File: config.mk
export PLATFORM = ihp-sg13g2
export DESIGN_NAME = module_sequential_divider
export DESIGN_NICKNAME = d
export VERILOG_FILES = /design/src/rtl/module_sequential_divider.sv
export SDC_FILE = /design/constraint.sdc
export NUM_CORES = 1
export LEC_CHECK = 0
export ABC_AREA = 1
export BUFFER_PORTS_ARGS = -buffer_cell sg13g2_buf_2
export CAP_MARGIN = 20
export CORE_AREA = 17 17 121 124
export CTS_CLUSTER_SIZE = 5
export DETAILED_ROUTE_END_ITERATION = 6
export DIE_AREA = 0 0 138 141
export PLACE_DENSITY = 0.76
export SYNTH_ARGS = -nofsm -noshare
export SYNTH_HDL_FRONTEND = slang
export SYNTH_SLANG_ARGS = --single-unit
File: constraint.sdc
create_clock -name clk_i -period 1.5 [get_ports clk_i]
set_input_delay 0.075 -clock clk_i [delete_from_list [all_inputs] [get_ports clk_i]]
set_output_delay 0.075 -clock clk_i [all_outputs]
set_load 0.02 [all_outputs]
File: src/rtl/module_sequential_divider.sv
// Iterative restoring divider: one quotient bit per clock, MSB first, using a
// DIV_WIDTH+1-bit trial subtraction. Start/done handshake, one operation at a time.
// Optional feature macro: SIGNED_DIV_EN (two's-complement operands, truncating quotient,
// remainder carries the dividend's sign). Undefined -> unsigned only.
module module_sequential_divider #(
  parameter int unsigned DIV_WIDTH = 8
) (
  input  logic                 clk_i,
  input  logic                 rst_i,
  input  logic                 start_i,
  input  logic [DIV_WIDTH-1:0] dividend_i,
  input  logic [DIV_WIDTH-1:0] divisor_i,
  output logic                 busy_o,
  output logic                 done_o,
  output logic [DIV_WIDTH-1:0] quotient_o,
  output logic [DIV_WIDTH-1:0] remainder_o,
  output logic                 div_by_zero_o
);

  localparam int unsigned CntW = $clog2(DIV_WIDTH + 1);

  typedef enum logic [1:0] {StIdle, StCalc, StDone} state_e;

  state_e               r_state;
  logic [DIV_WIDTH-1:0] r_dvd;      // dividend shift register (magnitude when signed)
  logic [DIV_WIDTH-1:0] r_dvs;      // divisor (magnitude when signed)
  logic [DIV_WIDTH-1:0] r_rem;      // partial remainder, always < divisor
  logic [DIV_WIDTH-1:0] r_quo;      // quotient bits shifted in so far
  logic [CntW-1:0]      r_cnt;
  logic                 r_zero;     // latched divisor == 0
  logic                 r_busy;
  logic                 r_done;
  logic                 r_dbz;
  logic [DIV_WIDTH-1:0] r_quotient;
  logic [DIV_WIDTH-1:0] r_remainder;

  logic [DIV_WIDTH:0]   w_shift;
  logic [DIV_WIDTH:0]   w_trial;
  logic                 w_qbit;
  logic [DIV_WIDTH-1:0] w_rem_next;
  logic [DIV_WIDTH-1:0] w_quo_next;
  logic [DIV_WIDTH-1:0] w_q_final;
  logic [DIV_WIDTH-1:0] w_r_final;
  logic [DIV_WIDTH-1:0] w_dvd_abs;
  logic [DIV_WIDTH-1:0] w_dvs_abs;

  // One restoring step: shift in the next dividend bit, keep the difference if non-negative.
  assign w_shift    = {r_rem, r_dvd[DIV_WIDTH-1]};
  assign w_trial    = w_shift - {1'b0, r_dvs};
  assign w_qbit     = ~w_trial[DIV_WIDTH];
  assign w_rem_next = w_qbit ? w_trial[DIV_WIDTH-1:0] : w_shift[DIV_WIDTH-1:0];
  assign w_quo_next = {r_quo[DIV_WIDTH-2:0], w_qbit};

`ifdef SIGNED_DIV_EN
  logic r_neg_q;
  logic r_neg_r;

  // MIN stays MIN as an unsigned magnitude, so MIN / -1 naturally yields quotient MIN.
  assign w_dvd_abs = dividend_i[DIV_WIDTH-1] ? -dividend_i : dividend_i;
  assign w_dvs_abs = divisor_i[DIV_WIDTH-1] ? -divisor_i : divisor_i;
  assign w_q_final = r_neg_q ? -w_quo_next : w_quo_next;
  assign w_r_final = r_neg_r ? -w_rem_next : w_rem_next;

  // Result signs captured on the accepting edge.
  always_ff @(posedge clk_i) begin
    if (rst_i) begin
      r_neg_q <= 1'b0;
      r_neg_r <= 1'b0;
    end else if (r_state == StIdle && start_i) begin
      r_neg_q <= dividend_i[DIV_WIDTH-1] ^ divisor_i[DIV_WIDTH-1];
      r_neg_r <= dividend_i[DIV_WIDTH-1];
    end
  end
`else
  assign w_dvd_abs = dividend_i;
  assign w_dvs_abs = divisor_i;
  assign w_q_final = w_quo_next;
  assign w_r_final = w_rem_next;
`endif

  // Control FSM, datapath registers and registered outputs.
  always_ff @(posedge clk_i) begin
    if (rst_i) begin
      r_state     <= StIdle;
      r_dvd       <= '0;
      r_dvs       <= '0;
      r_rem       <= '0;
      r_quo       <= '0;
      r_cnt       <= '0;
      r_zero      <= 1'b0;
      r_busy      <= 1'b0;
      r_done      <= 1'b0;
      r_dbz       <= 1'b0;
      r_quotient  <= '0;
      r_remainder <= '0;
    end else begin
      unique case (r_state)
        StIdle: begin
          r_done <= 1'b0;
          if (start_i) begin
            // Zero-divisor path keeps the raw dividend: it is returned as the remainder.
            r_dvd  <= (divisor_i == '0) ? dividend_i : w_dvd_abs;
            r_dvs  <= w_dvs_abs;
            r_rem  <= '0;
            r_quo  <= '0;
            r_cnt  <= CntW'(DIV_WIDTH);
            r_zero <= (divisor_i == '0);
            r_dbz  <= 1'b0;
            r_busy <= 1'b1;
            r_state <= StCalc;
          end
        end
        StCalc: begin
          if (r_zero) begin
            // Divide by zero spends a single cycle here so done_o follows E0+1.
            r_quotient  <= '1;
            r_remainder <= r_dvd;
            r_dbz       <= 1'b1;
            r_done      <= 1'b1;
            r_state     <= StDone;
          end else begin
            r_rem <= w_rem_next;
            r_quo <= w_quo_next;
            r_dvd <= {r_dvd[DIV_WIDTH-2:0], 1'b0};
            r_cnt <= r_cnt - CntW'(1);
            if (r_cnt == CntW'(1)) begin
              r_quotient  <= w_q_final;
              r_remainder <= w_r_final;
              r_done      <= 1'b1;
              r_state     <= StDone;
            end
          end
        end
        StDone: begin
          r_done  <= 1'b0;
          r_busy  <= 1'b0;
          r_state <= StIdle;
        end
        default: begin
          r_done  <= 1'b0;
          r_busy  <= 1'b0;
          r_state <= StIdle;
        end
      endcase
    end
  end

  assign busy_o        = r_busy;
  assign done_o        = r_done;
  assign quotient_o    = r_quotient;
  assign remainder_o   = r_remainder;
  assign div_by_zero_o = r_dbz;

endmodule

==> key figures, run 1 <==
Status
  – Status: complete, but fails checks
  – Failing checks: fanout limit, setup timing

Critical path
  – Arr. time, crit path: 1830 ps
  – Element type at the critical path start: register
  – Data required, critical path: approximately 1700 ps
  – Max FO, Critical Path: 4
  – CP endpoint kind: register
  – WS Path Type: reg2reg

GRT
  – First-pass GRT wire length: 17.6 mm
  – Total global-route track usage: under 10%
  – Maximum number of pins on one net before global-route repair: 17
  – Initial antenna violation count: 0
  – Number of global-route vias before repair: between 2,000 and 3,000
  – GRT Residual Overflow: 0

Logic synthesis
  – Library cells used by synthesis: 29
  – Mapped Cells: 356
  – Synth Warn #: 1
  – Count leader, synth: nand2_1
  – Largest area contributor in the netlist: dfrbpq_1
  – Average size of a mapped cell: 15.3 um2
  – Synth top area share: between 50 and 60%
  – Sequential share of the synthesized area: 51.4%
  – Post-synth top cells: nand2_1 (61), dfrbpq_1 (57), a21oi_1 (48)
  – Ys flop type: dfrbpq_1
  – Seq cells post-synth: between 50 and 60
  – Largest cells by area after synthesis: dfrbpq_1 (51%), nand2_1 (8.1%), a21oi_1 (8.0%)
  – Mapped Area: 5440 um2

Timing
  – Slew headroom: 90.6%
  – Max-fanout violation count: 1
  – Worst setup margin: -125 ps
  – Final setup vio count: 17
  – Unrepaired setup endpoints after global routing: true
  – Final number of max-transition violations: 0
  – Maximum clock rate: 0.615 GHz
  – Clk_skew: 3.54 ps
  – Final Hold Vio Count: 0
  – Worst-margin pin slew: 235 ps
  – Period minus WS final: about 1600 ps
  – Final Cycle Share: 108%

Clock tree
  – TritonCTS clock tree: built
  – Clock latency on the worst-skew pair: around 330 ps
  – Register clock-pin slew on the reported worst setup and hold paths: around 30 ps
  – CTS Sinks: 57
  – Clk buf depth: 2
  – Root Buffer: buf_4
  – CTS H-tree depth: 4
  – Cts bufs inserted: 17

Power
  – LEAKAGE: 253 nW
  – Pwr dens: 588 nW/um2
  – Maximum ir drop on the vdd rail: roughly 9600 uV
  – Final Power: 4.23 mW

Floorplan
  – Placeable core area: 10,600 um2
  – Tap Count: 0
  – Die area: 19,500 um2
  – IO Pins: 38
  – # rows: 27
  – Starting Density: 51.4%
  – Die H: 141 um
  – Die X: approximately 140 um

Detailed routing
  – Detailed-routed wire length on Metal4: 856 um
  – Total routed wirelength: 11.0 mm
  – Routed wire per std cell: about 20 um
  – Avg Vias per Cell: 5.44
  – Drt drc: 0
  – Post-DRT Antenna Nets: 0
  – Metal3 WL: 4.28 mm
  – Initial DRC count: roughly 200
  – Drt pass-1 iters: 4
  – Vias: 2,919
  – Routed length on Metal2: 5.83 mm

Finish
  – Diode count: 0
  – Layout cell share with drive strength beyond 1: 19.9%
  – Final Util: 68.0%
  – Final nets: between 500 and 600
  – P&R area growth vs syn: 32.3%

Placed design
  – Post-detail-place hpwl: 7.77 mm
  – GP Congestion: 0.472
  – IO Port Bufs: 37

Job
  – Max Cap Viol: 0

Min path
  – HP Class: in2reg
-- area by class of cell --
type	instances	area, um2
clock buffer	17	392
sequential	57	2800
inverter	44	245
multi-input combinational	237	2260
tie	57	414
timing repair buffer	118	1050
fill	524	3390
clock inverter	7	38.1
-- logic make-up after synthesis --
logic type	Yosys count	synth area share [%]
simple gates	126	19.1
other cells	1	0.134
compound gates	99	18.1
xor+xnor	12	3.20
buf+inv	61	8.08
flops	57	51.4
-- timing repair --
item | in CTS | in global routing
cloned | 0 | 0
pin swaps | 4 | 4
setup buffers | 34 | 0
resized for setup | 8 | 12
hold endpoints to repair | 11 | 0
hold buffers | 8 | 0
endpoints found under the setup margin | 14 | 19
-- placed cells by master (no fill, tap or decap), types with 11 or more instances in the layout --
cell	n
buf_2	42
buf_8	18
o21ai_1	30
tiehi	57
nand2_1	50
buf_1	65
dfrbpq_1	55
nand2b_1	11
nand2_2	25
nor2_1	19
inv_1	48
a21oi_1	45
-- per-stage QoR --
step	instances	worst slack [ps]	hold slack, ps	TNS [ps]	instance area, um2
global route	537	-266	7.05	-4330	7190
finish	537	-125	6.03	-1490	7190
CTS	539	-23.2	5.13	-59.0	7160
detailed placement	473	-81.2	253	-504	6330
floorplan	412	82.9	139	0	5840
global placement	473	-14.7	246	-17.7	6330
-- worst paths after layout --
| check | to | slack, ps | depth (start not counted) | startpoint |
|---|---|---|---|---|
| max | remainder_o[1]$_SDFFE_PP0P_ | -130 | 19 | r_dvs[1]$_SDFFE_PP0P_ |
| min | r_zero$_SDFFE_PP0P_ | 6 | 4 | divisor_i[1] |
| max reg2reg | remainder_o[1]$_SDFFE_PP0P_ | -130 | 19 | r_dvs[1]$_SDFFE_PP0P_ |
| min reg2reg | quotient_o[2]$_SDFFE_PP0P_ | 300 | 2 | quotient_o[2]$_SDFFE_PP0P_ |
-- layer usage --
metal / up-vias / global-route usage [%]
Metal5: - / 0
Metal3: 140 / 11.3
Metal2: 1269 / 22.3
Metal1: 1508 / -
Metal4: 2 / 0.757
-- registers in the layout, summed over array words and instances (netlist names), 2 cells and up --
name,flops
quotient_o,8
r_dvd,8
r_dvs,8
r_rem,8
remainder_o,8
r_quo,7
r_cnt,4
r_state,2
-- critical path, cell delays in order, from the launching register on --
cell and delay, ps:
dfrbpq_1 180, inv_2 40, nor2_2 40, o21ai_1 140, nand2_1 100, nand2_2 50
nand2_2 50, nand2_2 40, nand2_2 50, nand3_1 50, nand3_1 90, nand2_2 60
nand2_2 60, nand2_2 40, nand2_2 80, buf_2 110, nand2_2 40, nand2_2 60
o21ai_1 120, a21oi_1 80
-- report_power, final --
group / internal, mW / switching [mW]
Clock: 0.816 / 0.451
Sequential: 2.18 / 0.0390
Combinational: 0.312 / 0.430
Total: 3.31 / 0.920
(Power assumes the default switching activity.)
==> run 2: changes to the inputs <==
--- a/config.mk
+++ b/config.mk
@@ -7,11 +7,12 @@
 export LEC_CHECK = 0
 export ABC_AREA = 1
 export BUFFER_PORTS_ARGS = -buffer_cell sg13g2_buf_2
-export CAP_MARGIN = 20
+export CAP_MARGIN = 15
 export CORE_AREA = 17 17 121 124
 export CTS_CLUSTER_SIZE = 5
 export DETAILED_ROUTE_END_ITERATION = 6
 export DIE_AREA = 0 0 138 141
+export GPL_TIMING_DRIVEN = 0
 export PLACE_DENSITY = 0.76
 export SYNTH_ARGS = -nofsm -noshare
 export SYNTH_HDL_FRONTEND = slang
==> key figures, run 2 (synthesis gave the netlist of run 1 again) <==
Clock tree
  – CTS Sinks: 57 (unchanged)
  – Root Buffer: buf_4 (unchanged)
  – CTS H-tree depth: 4 (unchanged)
  – TritonCTS clock tree: built (unchanged)
  – Cts bufs inserted: 17 (unchanged)
  – Register clock-pin slew on the reported worst setup and hold paths: 30 ps (about the same)
  – Clk buf depth: 2 (unchanged)
  – Clock latency on the worst-skew pair: 330 ps (about the same)

GRT
  – Number of global-route vias before repair: 2,992 (was 2,856)
  – Maximum number of pins on one net before global-route repair: 17 (unchanged)
  – First-pass GRT wire length: 19.0 mm (was 17.6 mm)
  – Initial antenna violation count: 0 (unchanged)
  – GRT Residual Overflow: 0 (unchanged)
  – Total global-route track usage: 8.91% (was 8.19%)

Finish
  – P&R area growth vs syn: 34.9% (was 32.3%)
  – Layout cell share with drive strength beyond 1: 22.4% (was 19.9%)
  – Reg area: 2800 um2 (about the same)
  – Final Util: 69.3% (was 68.0%)
  – Non-Filler Instances: 536 (was 537)
  – Area of the multi-input gates: 2290 um2 (was 2260 um2)
  – Commonest non-fill, non-tap cell in the layout: tiehi (was buf_1)
  – Commonest cells after routing, fill and taps aside: tiehi (57), dfrbpq_1 (54), buf_1 (53) (was buf_1 (65), tiehi (57), dfrbpq_1 (55))
  – Diode count: 0 (unchanged)
  – Final nets: 550 (was 551)
  – Fillers: 490 (was 524)

Detailed routing
  – Total routed wirelength: 12.5 mm (was 11.0 mm)
  – Post-DRT Antenna Nets: 0 (unchanged)
  – Metal3 WL: 4.79 mm (was 4.28 mm)
  – Top layer in use: Metal5
  – Routed wire per std cell: 23.2 um (was 20.4 um)
  – Detailed-routed wire length on Metal4: 922 um (was 856 um)
  – Drt drc: 0 (unchanged)
  – Avg Vias per Cell: 5.59 (was 5.44)
  – Vias: 2,997 (was 2,919)
  – Routed length on Metal2: 6.72 mm (was 5.83 mm)
  – Drt pass-1 iters: 4 (unchanged)
  – Initial DRC count: 315 (was 203)

Floorplan
  – Die area: 19,500 um2 (unchanged)
  – Starting Density: 51.4% (unchanged)
  – Die H: 141 um (unchanged)
  – Tap Count: 0 (unchanged)
  – Placeable core area: 10,600 um2 (unchanged)
  – IO Pins: 38 (unchanged)
  – # rows: 27 (unchanged)
  – Die X: 138 um (unchanged)

Power
  – Psw: 0.997 mW (was 0.920 mW)
  – Seq pwr share: 50.8% (was 52.5%)
  – Comb pwr share: 19.9% (was 17.5%)
  – Clock power share: 29.3% (was 29.9%)
  – Switching share of power: 22.8% (was 21.7%)
  – Maximum ir drop on the vdd rail: 5770 uV (was 9640 uV)
  – Cell-internal power: 3.38 mW (was 3.31 mW)
  – LEAKAGE: 253 nW (about the same)
  – Pwr dens: 597 nW/um2 (was 588 nW/um2)

Timing
  – Worst setup margin: -233 ps (was -125 ps)
  – Unrepaired setup endpoints after global routing: true (unchanged)
  – Final setup vio count: 17 (unchanged)
  – Final Hold Vio Count: 0 (unchanged)
  – Slew headroom: 90.2% (was 90.6%)
  – Maximum clock rate: 0.577 GHz (was 0.615 GHz)
  – Period minus WS final: 1730 ps (was 1630 ps)
  – Max-fanout violation count: 1 (unchanged)
  – Final Cycle Share: 116% (was 108%)
  – Clk_skew: 10.2 ps (was 3.54 ps)
  – Final number of max-transition violations: 0 (unchanged)
  – Worst-margin pin slew: 246 ps (was 235 ps)

Critical path
  – Reg2Reg Depth: 19 (unchanged)
  – Flop2flop setup slack: -230 ps (was -130 ps)
  – CP endpoint kind: register (unchanged)
  – Most used cell, CP: nand2_2 (unchanged)
  – Arr. time, crit path: 1930 ps (was 1830 ps)
  – R2R Path End: r_rem[0]$_SDFFE_PP0P_ (was remainder_o[1]$_SDFFE_PP0P_)
  – Slowest CP cell: dfrbpq_1 (unchanged)
  – Worst setup path start: r_dvs[1]$_SDFFE_PP0P_ (unchanged)
  – Element type at the critical path start: register (unchanged)
  – Max FO, Critical Path: 3 (was 4)
  – CP endpoint: r_rem[0]$_SDFFE_PP0P_ (was remainder_o[1]$_SDFFE_PP0P_)
  – Biggest cell delay along the critical path: 180 ps (about the same)
  – Data required, critical path: 1690 ps (was 1710 ps)
  – CP cell instances: inv_2 -> nor2_2 -> o21ai_1 -> nand2_1 -> nand2_2 -> nand2_2 -> nand2_2 -> nand2_2 -> nand3_1 -> nand3_1 -> nand2_2 -> nand3_1 -> nand2_2 -> buf_8 -> buf_8 -> nand3_1 -> nand2_1 -> nand2_2 -> a21oi_2 (was inv_2 -> nor2_2 -> o21ai_1 -> nand2_1 -> nand2_2 -> nand2_2 -> nand2_2 -> nand2_2 -> nand3_1 -> nand3_1 -> nand2_2 -> nand2_2 -> nand2_2 -> nand2_2 -> buf_2 -> nand2_2 -> nand2_2 -> o21ai_1 -> a21oi_1)
  – Reg-to-Reg Start: r_dvs[1]$_SDFFE_PP0P_ (unchanged)
  – WS Path Type: reg2reg (unchanged)

Status
  – Status: complete, but fails checks (unchanged)
  – Failing checks: fanout limit, setup timing (unchanged)

Min path
  – HP Class: in2reg (unchanged)

Placed design
  – IO Port Bufs: 37 (unchanged)
  – Placed cell count: 467 (was 473)
  – Post-detail-place hpwl: 8.66 mm (was 7.77 mm)
  – Setup Slack @ Placement: -431 ps (was -81.2 ps)
  – GP Congestion: 0.479 (was 0.472)

Job
  – Max Cap Viol: 0 (unchanged)
-- run 2: cell count changes in the layout (fill, tap and decap cells not counted), moves of 2 or more --
cell / delta
nor2_1: -2
buf_4: +3
a21oi_1: -3
buf_1: -12
a21oi_2: +3
nor2_2: +2
dlygate4sd3_1: +3
-- run 2: through the flow --
stage / total power [mW] / hold slack, ps / setup TNS, ps / cell area (um2)
floorplan: 2.68 / 139 / 0 / 5840
global placement: 2.81 / 245 / -2290 / 6180
detailed placement: 2.87 / 249 / -6450 / 6310
CTS: 4.29 / 38.2 / -2070 / 7200
global route: 4.56 / 54.0 / -5560 / 7330
finish: 4.38 / 53.6 / -3090 / 7330
-- run 2: timing repair --
| item | in CTS | in global routing |
|---|---|---|
| hold buffers | 11 | 0 |
| resized for setup | 15 | 23 |
| hold endpoints to repair | 14 | 0 |
| pin swaps | 11 | 14 |
| setup buffers | 29 | 11 |
| setup endpoints to repair | 30 | 41 |
-- run 2: final cells by class --
type	instances	share of cell area [%]
sequential	57	38.2
multi-input combinational	237	31.2
timing repair buffer	100	13.1
tie	57	5.64
clock buffer	17	5.35
inverter	44	3.34
buffer	17	2.65
clock inverter	7	0.520
-- run 2: power groups by stage --
stage	sequential (mW)	combinational (mW)	clock (mW)
floorplan	2.24	0.442	0
global placement	2.24	0.576	0
finish	2.22	0.871	1.28
detailed placement	2.24	0.626	0
global route	2.23	0.952	1.38
CTS	2.22	0.769	1.30
-- run 2: layer usage --
metal   GRT usage, %  vias to the layer above
Metal5             0                        -
Metal3          12.4                      147
Metal2          24.6                     1337
Metal4         0.415                        6
Metal1             -                     1507
-- run 2: worst min-delay path by stage --
stage | to | startpoint | cells after the start | slack [ps]
6_report | r_dvd[3]$_SDFFE_PP0P_ | dividend_i[3] | 5 | 50
5_1_grt | r_dvd[7]$_SDFFE_PP0P_ | dividend_i[7] | 5 | 50
4_1_cts | r_dvd[3]$_SDFFE_PP0P_ | dividend_i[3] | 5 | 40
3_5_place_dp | r_dvs[5]$_SDFFE_PP0P_ | divisor_i[5] | 3 | 250
3_3_place_gp | r_dvs[5]$_SDFFE_PP0P_ | divisor_i[5] | 3 | 250
2_1_floorplan | r_state[1]$_SDFFE_PP0P_ | rst_i | 1 | 140
-- run 2: worst max-delay path: cells and delay by family, from the launching register on --
kind / cells / cell delay (ps)
simple gates: 14 / 1010
compound gates: 2 / 210
flops: 1 / 180
buf+inv: 3 / 220
==> run 3: changes to the inputs <==
--- a/config.mk
+++ b/config.mk
@@ -8,12 +8,12 @@
 export ABC_AREA = 1
 export BUFFER_PORTS_ARGS = -buffer_cell sg13g2_buf_2
 export CAP_MARGIN = 15
-export CORE_AREA = 17 17 121 124
+export CORE_AREA = 17 17 115 118
 export CTS_CLUSTER_SIZE = 5
 export DETAILED_ROUTE_END_ITERATION = 6
-export DIE_AREA = 0 0 138 141
+export DIE_AREA = 0 0 132 135
 export GPL_TIMING_DRIVEN = 0
-export PLACE_DENSITY = 0.76
+export PLACE_DENSITY = 0.81
 export SYNTH_ARGS = -nofsm -noshare
 export SYNTH_HDL_FRONTEND = slang
 export SYNTH_SLANG_ARGS = --single-unit
==> constraint.sdc (replaced) <==
create_clock -name clk_i -period 1.75 [get_ports clk_i]
set_input_delay 0.0875 -clock clk_i [delete_from_list [all_inputs] [get_ports clk_i]]
set_output_delay 0.0875 -clock clk_i [all_outputs]
set_load 0.02 [all_outputs]
==> key figures, run 3 (synthesis gave the netlist of run 1 again) <==
Power
  – Pwr dens: 514 nW/um2 (was 597 nW/um2)
  – Maximum ir drop on the vdd rail: 8960 uV (was 5770 uV)
  – Comb pwr share: 18.0% (was 19.9%)
  – Cell-internal power: 2.85 mW (was 3.38 mW)
  – Clock power share: 29.8% (was 29.3%)
  – LEAKAGE: 202 nW (was 253 nW)
  – Psw: 0.799 mW (was 0.997 mW)
  – Switching share of power: 21.9% (was 22.8%)
  – Seq pwr share: 52.2% (was 50.8%)

Critical path
  – Reg2Reg Depth: 20 (was 19)
  – Max FO, Critical Path: 8 (was 3)
  – CP endpoint kind: register (unchanged)
  – R2R Path End: remainder_o[1]$_SDFFE_PP0P_ (was r_rem[0]$_SDFFE_PP0P_)
  – Reg-to-Reg Start: r_dvs[1]$_SDFFE_PP0P_ (unchanged)
  – Worst setup path start: r_dvs[1]$_SDFFE_PP0P_ (unchanged)
  – WS Path Type: reg2reg (unchanged)
  – Element type at the critical path start: register (unchanged)
  – Data required, critical path: 1950 ps (was 1690 ps)
  – Arr. time, crit path: 2000 ps (was 1930 ps)
  – Flop2flop setup slack: -50 ps (was -230 ps)

Timing
  – Worst-margin pin slew: 310 ps (was 246 ps)
  – Final number of max-transition violations: 0 (unchanged)
  – Max-fanout violation count: 1 (unchanged)
  – Maximum clock rate: 0.556 GHz (was 0.577 GHz)
  – Clk_skew: 4.28 ps (was 10.2 ps)
  – Final Cycle Share: 103% (was 116%)
  – Worst setup margin: -49.7 ps (was -233 ps)
  – Period minus WS final: 1800 ps (was 1730 ps)
  – Final Hold Vio Count: 0 (unchanged)
  – Slew headroom: 87.7% (was 90.2%)
  – Final setup vio count: 4 (was 17)
  – Unrepaired setup endpoints after global routing: true (unchanged)

Detailed routing
  – Routed wire per std cell: 21.9 um (was 23.2 um)
  – Initial DRC count: 194 (was 315)
  – Drt pass-1 iters: 4 (unchanged)
  – Drt drc: 0 (unchanged)
  – Vias: 2,769 (was 2,997)
  – Avg Vias per Cell: 5.40 (was 5.59)
  – Total routed wirelength: 11.3 mm (was 12.5 mm)
  – Post-DRT Antenna Nets: 0 (unchanged)

Placed design
  – Post-detail-place hpwl: 8.43 mm (was 8.66 mm)
  – GP Congestion: 0.470 (was 0.479)
  – Placed cell count: 467 (unchanged)
  – Placed cell area: 6310 um2 (unchanged)
  – IO Port Bufs: 37 (unchanged)

Clock tree
  – Cts bufs inserted: 17 (unchanged)
  – Register clock-pin slew on the reported worst setup and hold paths: 30 ps (about the same)
  – TritonCTS clock tree: built (unchanged)
  – Clk buf depth: 2 (unchanged)
  – CTS Sinks: 57 (unchanged)
  – Clock latency on the worst-skew pair: 320 ps (was 330 ps)
  – Root Buffer: buf_4 (unchanged)
  – CTS H-tree depth: 4 (unchanged)

GRT
  – Initial antenna violation count: 0 (unchanged)
  – GRT Residual Overflow: 0 (unchanged)
  – Total global-route track usage: 9.03% (was 8.91%)
  – Maximum number of pins on one net before global-route repair: 17 (unchanged)
  – First-pass GRT wire length: 17.6 mm (was 19.0 mm)
  – Number of global-route vias before repair: 2,801 (was 2,992)

Finish
  – P&R area growth vs syn: 30.4% (was 34.9%)
  – Diode count: 0 (unchanged)
  – Area of the multi-input gates: 2270 um2 (was 2290 um2)
  – Fillers: 428 (was 490)
  – Commonest cells after routing, fill and taps aside: tiehi (57), dfrbpq_1 (54), nand2_1 (51) (was tiehi (57), dfrbpq_1 (54), buf_1 (53))
  – Design area: 7090 um2 (was 7330 um2)
  – Layout cell share with drive strength beyond 1: 21.4% (was 22.4%)
  – Final nets: 527 (was 550)
  – Non-Filler Instances: 513 (was 536)
  – Commonest non-fill, non-tap cell in the layout: tiehi (unchanged)
  – Reg area: 2800 um2 (unchanged)

Floorplan
  – Die area: 17,800 um2 (was 19,500 um2)
  – Placeable core area: 9580 um2 (was 10,600 um2)
  – Tap Count: 0 (unchanged)
  – Die X: 132 um (was 138 um)
  – # rows: 26 (was 27)
  – IO Pins: 38 (unchanged)
  – Die H: 135 um (was 141 um)
  – Starting Density: 56.8% (was 51.4%)

Min path
  – Hold depth: 3 (was 5)
  – Launch point of the worst hold path: divisor_i[4] (was dividend_i[3])
  – HP Class: in2reg (unchanged)
  – Worst Hold Path EP: r_dvs[4]$_SDFFE_PP0P_ (was r_dvd[3]$_SDFFE_PP0P_)

Status
  – Failing checks: fanout limit, setup timing (unchanged)
  – Status: complete, but fails checks (unchanged)

Job
  – Max Cap Viol: 0 (unchanged)
## run 3: cell count changes in the layout (fill, tap and decap cells not counted), sizes merged
cell	previous run	this run
buf	121	101
dlygate4sd3	11	8
## run 3: timing repair
item | in CTS | in global routing
setup buffers | 1 | 13
resized for setup | 3 | 23
hold buffers | 8 | 0
setup endpoints to repair | 12 | 29
hold endpoints to repair | 10 | 0
pin swaps | 1 | 8
## run 3: routing by layer
| metal | vias up | GRT usage, % | wire length (um) |
|---|---|---|---|
| Metal1 | 1469 | - | - |
| Metal2 | 1195 | 24.6 | 6060 |
| Metal3 | 105 | 12.6 | 4470 |
| Metal4 | 0 | 0.708 | 723 |
| Metal5 | - | 0 | 0 |
## run 3: stage by stage
stage	setup WS, ps	setup TNS, ps	utilization [%]	hold WS, ps	power [mW]
6_report	-49.7	-72.4	74.0	11.7	3.65
5_1_grt	-193	-2060	74.0	4.97	3.79
4_1_cts	5.48	0	71.9	0.912	3.56
3_5_place_dp	-139	-1460	65.9	263	2.45
3_3_place_gp	113	0	64.5	253	2.41
2_1_floorplan	333	0	-	152	2.30
## run 3: cell type report
class | count | area share, %
multi-input combinational | 237 | 32.0
sequential | 57 | 39.5
buffer | 17 | 2.74
timing repair buffer | 77 | 10.4
clock buffer | 17 | 5.53
inverter | 44 | 3.45
clock inverter | 7 | 0.537
tie | 57 | 5.83
## run 3: worst max path at each step
stage	end	slack, ps	cells after the start
after floorplan	remainder_o[0]$_SDFFE_PP0P_	330	18
after global placement	remainder_o[1]$_SDFFE_PP0P_	110	18
after detailed placement	remainder_o[2]$_SDFFE_PP0P_	-140	19
after CTS	remainder_o[7]$_SDFFE_PP0P_	5	20
after global routing	remainder_o[1]$_SDFFE_PP0P_	-190	20
final	remainder_o[1]$_SDFFE_PP0P_	-50	20
## run 3: power by group through the flow
stage / Sequential [mW] / Clock [mW] / Combinational (mW)
6_report: 1.90 / 1.09 / 0.656
5_1_grt: 1.91 / 1.16 / 0.719
4_1_cts: 1.90 / 1.10 / 0.552
3_5_place_dp: 1.92 / 0 / 0.528
3_3_place_gp: 1.92 / 0 / 0.492
2_1_floorplan: 1.92 / 0 / 0.379
## run 3: critical path, stage by stage, from the launching register on
cell and delay, ps:
dfrbpq_1 180, inv_2 50, nor2_2 40, o21ai_1 160, nand2_1 120, nand2_2 60, nand2_2 50, nand2_2 50
nand2_2 60, nand3_1 70, nand3_1 100, nand2_2 60, nand2_2 60, nand2_2 40, nand2_2 100, buf_8 110
buf_16 80, nand2_2 30, nand2_2 70, o21ai_1 120, a21oi_1 90
